## config.mk

```make
export PLATFORM = ihp-sg13g2
export DESIGN_NAME = tt_um_logic_arbiter
export DESIGN_NICKNAME = d
export VERILOG_FILES = /design/src/rtl/tt_logic_pkg.sv /design/src/rtl/rr_arbiter_4.sv /design/src/rtl/tt_um_logic_arbiter.sv
export SDC_FILE = /design/constraint.sdc
export NUM_CORES = 1
export LEC_CHECK = 0
export BUFFER_PORTS_ARGS = -buffer_cell sg13g2_buf_2
export CORE_UTILIZATION = 25
export CTS_CLUSTER_SIZE = 6
export DETAILED_ROUTE_END_ITERATION = 8
export PLACE_DENSITY = 0.53
export SLEW_MARGIN = 5
export SYNTH_ARGS = -nofsm -noshare
export SYNTH_HDL_FRONTEND = slang
export SYNTH_SLANG_ARGS = --single-unit
```

## constraint.sdc

```tcl
create_clock -name clk -period 1.8 [get_ports clk]
set_clock_uncertainty 0.1 [all_clocks]
set_input_delay 0.09 -clock clk [delete_from_list [all_inputs] [get_ports clk]]
set_output_delay 0.09 -clock clk [all_outputs]
set_load 0.1 [all_outputs]
```

## src/rtl/tt_logic_pkg.sv

```systemverilog
// Shared definitions for the logic-unit arbiter: op encodings, FSM states, sizes.
package tt_logic_pkg;

    localparam int unsigned NUM_REQ = 4;
    localparam int unsigned TMO_W   = 4;

    localparam logic [1:0] OpXor  = 2'b00;
    localparam logic [1:0] OpAnd  = 2'b01;
    localparam logic [1:0] OpOr   = 2'b10;
    localparam logic [1:0] OpXnor = 2'b11;

    typedef enum logic [1:0] {
        StIdle,
        StEval,
        StHold
    } state_e;

    function automatic logic logic_op(input logic [1:0] op, input logic a, input logic b);
        logic r;
        unique case (op)
            OpXor:   r = a ^ b;
            OpAnd:   r = a & b;
            OpOr:    r = a | b;
            default: r = ~(a ^ b);
        endcase
        return r;
    endfunction

endpackage

```

## src/rtl/rr_arbiter_4.sv

```systemverilog
// Combinational 4-way arbiter: round-robin from ptr_i, or fixed lowest-index priority.
module rr_arbiter_4
    import tt_logic_pkg::*;
(
    input  logic [NUM_REQ-1:0] req_i,
    input  logic [1:0]         ptr_i,
    input  logic               mode_i,
    output logic [NUM_REQ-1:0] grant_o,
    output logic [1:0]         idx_o
);

    logic       found;
    logic [1:0] cand;

    always_comb begin
        grant_o = '0;
        idx_o   = '0;
        found   = 1'b0;
        cand    = '0;
        for (int i = 0; i < NUM_REQ; i++) begin
            // 2-bit add wraps 3 -> 0 naturally
            cand = mode_i ? 2'(i) : ptr_i + 2'(i);
            if (!found && req_i[cand]) begin
                found          = 1'b1;
                idx_o          = cand;
                grant_o[cand]  = 1'b1;
            end
        end
    end

endmodule

```

## src/rtl/tt_um_logic_arbiter.sv

```systemverilog
// Four requesters share one 2-input logic unit; IDLE -> EVAL -> HOLD per transaction.
module tt_um_logic_arbiter
    import tt_logic_pkg::*;
#(
    parameter int unsigned TIMEOUT = 15
) (
    input  logic       clk,
    input  logic       rst_n,
    input  logic       ena,
    input  logic [7:0] ui_in,
    input  logic [7:0] uio_in,
    output logic [7:0] uo_out,
    output logic [7:0] uio_out,
    output logic [7:0] uio_oe
);

    localparam logic [TMO_W-1:0] TmoLast = TMO_W'(TIMEOUT - 1);

    logic [NUM_REQ-1:0] req;
    logic               mode, clear;

    assign req   = ui_in[3:0];
    assign mode  = ui_in[6];
    assign clear = ui_in[7];

    state_e             state_q, state_d;
    logic [NUM_REQ-1:0] grant_q, grant_d;
    logic [1:0]         idx_q, idx_d;
    logic [1:0]         op_q, op_d;
    logic               a_q, a_d, b_q, b_d;
    logic               result_q, result_d;
    logic               valid_q, valid_d;
    logic [1:0]         count_q, count_d;
    logic [1:0]         ptr_q, ptr_d;
    logic [TMO_W-1:0]   tmo_q, tmo_d;

    logic [NUM_REQ-1:0] arb_grant;
    logic [1:0]         arb_idx;

    rr_arbiter_4 u_arb (
        .req_i   (req),
        .ptr_i   (ptr_q),
        .mode_i  (mode),
        .grant_o (arb_grant),
        .idx_o   (arb_idx)
    );

    always_comb begin
        state_d  = state_q;
        grant_d  = grant_q;
        idx_d    = idx_q;
        op_d     = op_q;
        a_d      = a_q;
        b_d      = b_q;
        result_d = result_q;
        valid_d  = valid_q;
        count_d  = count_q;
        ptr_d    = ptr_q;
        tmo_d    = tmo_q;

        unique case (state_q)
            StIdle: begin
                if (ena && |req) begin
                    state_d = StEval;
                    grant_d = arb_grant;
                    idx_d   = arb_idx;
                    op_d    = ui_in[5:4];
                    a_d     = uio_in[{arb_idx, 1'b0}];
                    b_d     = uio_in[{arb_idx, 1'b1}];
                end
            end
            StEval: begin
                state_d  = StHold;
                result_d = logic_op(op_q, a_q, b_q);
                valid_d  = 1'b1;
                tmo_d    = '0;
            end
            StHold: begin
                // Ack is checked first so a coincident timeout still counts
                if (!req[idx_q] || tmo_q >= TmoLast) begin
                    state_d  = StIdle;
                    grant_d  = '0;
                    valid_d  = 1'b0;
                    result_d = 1'b0;
                    tmo_d    = '0;
                    ptr_d    = idx_q + 2'd1;
                    if (!req[idx_q]) begin
                        count_d = count_q + 2'd1;
                    end
                end else begin
                    tmo_d = tmo_q + 1'b1;
                end
            end
            default: state_d = StIdle;
        endcase

        if (!ena) begin
            state_d  = StIdle;
            grant_d  = '0;
            valid_d  = 1'b0;
            result_d = 1'b0;
            tmo_d    = '0;
            count_d  = count_q;
            ptr_d    = ptr_q;
        end

        if (clear) begin
            count_d = '0;
            ptr_d   = '0;
        end
    end

    always_ff @(posedge clk or negedge rst_n) begin
        if (!rst_n) begin
            state_q  <= StIdle;
            grant_q  <= '0;
            idx_q    <= '0;
            op_q     <= '0;
            a_q      <= 1'b0;
            b_q      <= 1'b0;
            result_q <= 1'b0;
            valid_q  <= 1'b0;
            count_q  <= '0;
            ptr_q    <= '0;
            tmo_q    <= '0;
        end else begin
            state_q  <= state_d;
            grant_q  <= grant_d;
            idx_q    <= idx_d;
            op_q     <= op_d;
            a_q      <= a_d;
            b_q      <= b_d;
            result_q <= result_d;
            valid_q  <= valid_d;
            count_q  <= count_d;
            ptr_q    <= ptr_d;
            tmo_q    <= tmo_d;
        end
    end

    assign uo_out  = {count_q, valid_q, result_q, grant_q};
    assign uio_out = 8'h00;
    assign uio_oe  = 8'h00;

endmodule

```

After elaboration in Yosys (flattened, before gate mapping)

Index checks and enable logic that the tools add are counted.

Flip-flop bits (word level): 22
Input port bits: 19
Output and inout bits: 24
Word-level logic and storage cells: 133

$add $sub $neg: 6
Order comparisons: 12
Equal/unequal tests: 9
Multiplexer cells: 63
Bitwise operators: 7
Reduce and logical (&&, ||, !) cells: 25

Operator list:

| kind                                                        | count |
|---|---|
| 2-to-1 mux 2 bit                                            | 20 |
| 2-to-1 mux 4 bit                                            | 9 |
| 2-to-1 mux 1 bit                                            | 17 |
| one-hot mux 4 bit (2 select lines)                          | 2 |
| less-than comparator 2 x 3 -> 1 bit (second input constant) | 5 |
| binary-select mux 1 bit (select 2 bit)                      | 7 |
| OR 4 bit                                                    | 3 |
| demux 1 bit (select 2 bit)                                  | 4 |
| >= comparator 2 x 1 -> 1 bit (second input constant)        | 4 |
| logical AND 1 bit                                           | 8 |
| less-than comparator 3 x 4 -> 1 bit (second input constant) | 2 |
| adder 2 x 1 -> 2 bit (second input constant)                | 3 |
| != test 3 x 1 -> 1 bit (second input constant)              | 2 |
| != test 3 bit (second input constant)                       | 2 |
| one-hot mux 2 bit (3 select lines)                          | 1 |
| AND reduction 2 bit                                         | 3 |
| AND reduction 3 bit                                         | 2 |
| nonzero test 2 bit                                          | 3 |
| adder 2 bit (second input constant)                         | 2 |
| adder 4 x 1 -> 4 bit (second input constant)                | 1 |
| == test 2 x 1 -> 1 bit (second input constant)              | 2 |
| == test 2 bit (second input constant)                       | 2 |
| >= comparator 4 bit (second input constant)                 | 1 |
| logical NOT 1 bit                                           | 4 |
| other kinds (11)                                            | 13 |

Logic depth before layout (Yosys ltp)

Depth after elaboration: 16
Mapped depth: 9
Gate-level depth less buffers: 8

By module

Synthesis repeated with hierarchy kept, for this count alone.

Cells, all modules: 195
Area total of the unflattened synthesis: 2922.8 um^2

By module, submodules not included:

| module              | times used | cells each | area an instance (um^2) | seq. area each (um^2) |
|---|---|---|---|---|
| tt_um_logic_arbiter | 1          | 117        | 2070.2                  | 1077.8 |
| rr_arbiter_4        | 1          | 78         | 852.6                   | 0.0 |

Worst setup path before layout

OpenSTA, ideal clock, no wires.

Kind: register -> register
Start: register ptr_q[0]
End: register a_q
Library setup time: 0.127 ns
Data arrival time: 1.138 ns
Data required time: 1.573 ns
Setup slack: 0.435 ns
Cell stages (with the launch flop): 10
Buffers on the path: 2
Period minus slack after synthesis: 1.365 ns
Path through: dfrbpq_1 buf_8 buf_8 nand3b_1 a21oi_1 nor3_2 nand4_1 a22oi_1 mux2_1 o21ai_1

Word-level cells in the longest chain between the ends: 15
Elaborated cells on any way between the ends: 30
Classes of those cells: add/sub: 3; mux: 21; reduce/logical: 6

RTL lines:

| what                                                          | RTL line                   | RTL |
|---|---|---|
| start, declared                                               | tt_um_logic_arbiter.sv:34  | `logic [1:0] ptr_q, ptr_d;` |
| start signal, assigned                                        | tt_um_logic_arbiter.sv:136 | `ptr_q <= ptr_d;` |
| branches (longest 12 deep; another with adder 2 x 1 -> 2 bit) | n/a                        |  |
| 2-to-1 mux 2 bit (*)                                          | rr_arbiter_4.sv:23         | `if (!found && req_i[cand]) begin` |
| binary-select mux 1 bit (select 2 bit) (*)                    | tt_um_logic_arbiter.sv:68  | `a_d = uio_in[{arb_idx, 1'b0}];` |
| 2-to-1 mux 1 bit (implied by the code) (*)                    | tt_um_logic_arbiter.sv:68  |  |
| end signal, assigned                                          | tt_um_logic_arbiter.sv:119 | `a_q <= 1'b0;` |
| end signal, assigned                                          | tt_um_logic_arbiter.sv:131 | `a_q <= a_d;` |
| end, declared                                                 | tt_um_logic_arbiter.sv:30  | `logic a_q, a_d, b_q, b_d;` |

Mark *: on every way between the ends. The select of a mux whose other input is x is not followed.
A chain may end at the register's enable or synchronous reset.

Final worst setup path

Start: register ptr_q[0]
End: register b_q

Word-level cells in the longest chain between the ends: 15
Elaborated cells on any way between the ends: 30
Classes of those cells: add/sub: 3; mux: 21; reduce/logical: 6

RTL lines:

| what                                                          | RTL line                   | RTL |
|---|---|---|
| branches (longest 12 deep; another with adder 2 x 1 -> 2 bit) | n/a                        |  |
| 2-to-1 mux 2 bit (*)                                          | rr_arbiter_4.sv:23         |  |
| binary-select mux 1 bit (select 2 bit) (*)                    | tt_um_logic_arbiter.sv:69  | `b_d = uio_in[{arb_idx, 1'b1}];` |
| 2-to-1 mux 1 bit (implied by the code) (*)                    | tt_um_logic_arbiter.sv:69  |  |
| end signal, assigned                                          | tt_um_logic_arbiter.sv:120 | `b_q <= 1'b0;` |
| end signal, assigned                                          | tt_um_logic_arbiter.sv:132 | `b_q <= b_d;` |
| end, declared                                                 | tt_um_logic_arbiter.sv:30  |  |

Marked as above.

==> out/metrics.cfg <==
[clocking]
clk_pin_slew_ps = 40
cts.repair.resized = 0
tritoncts = done
clk_path_buf_depth = 2
htree_num_levels = 2
clockRootBuffer = buf_4
clock_latency_ps = 190
numCtsBuffers = 5
clock_sinks = 22

[final_layout]
area.sequential_um2 = 1080
insertedDiodeCount = 0
area_growth_pct = 13.7
fin_nets = 277
fillCellCount = 793
layout-drive-gt1-share_pct = 15.1
multi_input_area_um2 = 1490

[floorplan]
nWellTaps = 0
die_w_um = 143
io_pins = 43
die_y_um = 143
core_um2 = 11400
rows = 28
initial_core_util_pct = 25.7
dieArea_um2 = 20600

[timing]
finalHoldViolations = 0
final.setup.worst_slack_ps = 148
setup_viol = 0
tightest_slew_ps = 301
rsz0062_at_grt = no
slew-limit-headroom_pct = 88.0
post-route-min-period_ps = 1650
drv_fanout = 0
slew_viol_final = 0
max_freq_mhz = 605
final.setup.tns_ps = 0
period_share_pct = 91.8

[setup_path]
endpoint_kind = flop
cp_max_fo = 8
crit_chain = buf_2 -> nor2b_2 -> a221oi_1 -> o21ai_1 -> and2_1 -> a221oi_1 -> buf_2 -> a221oi_1 -> o21ai_1
critPathSlowestCell = dfrbpq_1
cp_top_family = compound AO/OA/AOI/OAI gates
path_buf_inv = 2
start_kind = flop
crit_arrival_ps = 1630
cpPeakStageDelay_ps = 230
path_class = flop to flop
crit_top_cell = a221oi_1
cp_data_required_time_ps = 1780

[route]
drc = 0
drtAntennaViolNets = 0
via_count = 1467
drt_iter0_drc = 83
drt-pass1-iter-count = 4
routedWlPerCell_um = 22.7
viasPerCell = 5.69
routed_wl_um = 5850

[global_route]
grt_pass1_wl_um = 9150
grtUsageTotal_pct = 3.94
overflow = 0
antenna_found_initial = 0
grt_max_degree = 9
grt_pass1_vias = 1526

[placed_design]
port_buffers = 26
dpl_worst_slack_ps = 144
dp_hpwl_um = 4740
globalplace.congestion = 0.490

[synthesis]
synth.area.mux_share_pct = 3.83
synth-main-ff-cell = dfrbpq_1
ys_warn_count = 1
yosysTopAreaCellShare_pct = 36.7
yosysUniqueCellTypes = 36
synth.most_common_cell = dfrbpq_1
ys_seq_area_share_pct = 36.7
synthCells = 212
yosys-top-cells-area = dfrbpq_1, o21ai_1, nor2_1
synth_compound_area_share_pct = 15.9
synth_seq_cells = 22
synth-simple-area-share_pct = 29.4
yosys-top-cells-count = dfrbpq_1, o21ai_1, nor2_1, buf_1, inv_1
netlist_area_um2 = 2940
synth_comb_area_leader = simple AND/OR/NAND/NOR gates
avgSynthCellArea_um2 = 13.9
yosys.area.top_type = dfrbpq_1
yosys.area_share.xor_xnor_pct = 1.48

[job]
drv_cap = 0

[min_path]
hp-class = input pin to async pin

[power_and_ir_drop]
ir_worst_vdd_mv = 3.22
total_leakage_power_nw = 515
power_density_nw_per_um2 = 391

[outcome]
status = complete, no violations

==> registers in the layout, indices dropped and copies added (netlist names) <==
name / cells
op_q: 2
result_q: 1
ptr_q: 2
valid_q: 1
idx_q: 2
tmo_q: 4
a_q: 1
b_q: 1
grant_q: 4
count_q: 2
state_q: 2
==> worst reg2reg max path, delay by kind of cell (launching register included) <==
kind / cells / stage delay, ps
compound gates: 5 / 590
simple gates: 2 / 360
buf+inv: 2 / 250
flops: 1 / 230
==> stage by stage <==
step	cells	hold slack [ps]	instance area, µm²	util, %	total power [mW]
2_1_floorplan	227	45.9	3050	-	1.03
3_3_place_gp	241	138	3110	27.2	1.09
3_5_place_dp	241	140	3110	27.2	1.09
4_1_cts	254	2.11	3290	28.8	1.31
5_1_grt	258	28.9	3340	29.2	1.37
6_report	258	41.7	3340	29.2	1.31
==> layout make-up <==
class	count	share of cell area (%)
multi-input combinational	147	44.6
inverter	16	2.61
sequential	22	32.2
clock buffer	5	2.17
tie	16	3.47
clock inverter	2	0.326
timing repair buffer	50	14.6
==> path summary, 6_finish.rpt <==
path	from	to	slack, ps	cells past startpoint
min reg2reg	grant_q[1]	grant_q[1]	200	2
min	rst_n	idx_q[1]	40	1
max	ptr_q[0]	b_q	150	9
max reg2reg	ptr_q[0]	b_q	150	9
max in group asynchronous	rst_n	ptr_q[0]	1260	2
min in group clk	uio_in[2]	a_q	50	4
==> repair_timing <==
action,in CTS,in global routing
setup endpoints to repair,0,2
hold buffers,6,2
setup buffers,0,2
hold endpoints to repair,10,1
==> power by group <==
part           internal [mW]  switching [mW]
combinational          0.112           0.219
sequential             0.731          0.0292
clock                  0.106           0.110
total                  0.948           0.358
==> placed cells by master (no fill, tap or decap), types with 3 or more instances in the layout <==
master	instances
dfrbpq_1	22
dlygate4sd3_1	8
nor4_1	4
o21ai_1	21
a221oi_1	5
tielo	16
a21o_1	5
buf_2	29
a22oi_1	3
nand2_1	14
mux2_1	3
nor3_1	6
nand3b_1	4
buf_1	13
or2_1	5
nand4_1	3
nand2b_1	9
and2_1	7
nor2_1	19
buf_4	5
inv_1	18
nor2b_1	6
nand3_1	5
a21oi_1	12
==> layer usage <==
metal,wire length (µm),up-vias,GRT usage [%],share of wire [%]
Metal2,2950,639,9.20,50
Metal1,-,807,-,-
Metal4,104,0,0,1.8
Metal5,0,-,0,0
Metal3,2800,21,6.82,48
==> cell families after synthesis <==
kind of cell	after synthesis
buffers and inverters	42
AND/OR/NAND/NOR	93
AO/OA/AOI/OAI	46
flip-flops	22
other	1
multiplexers	5
XOR/XNOR	3
(Power assumes the default switching activity.)
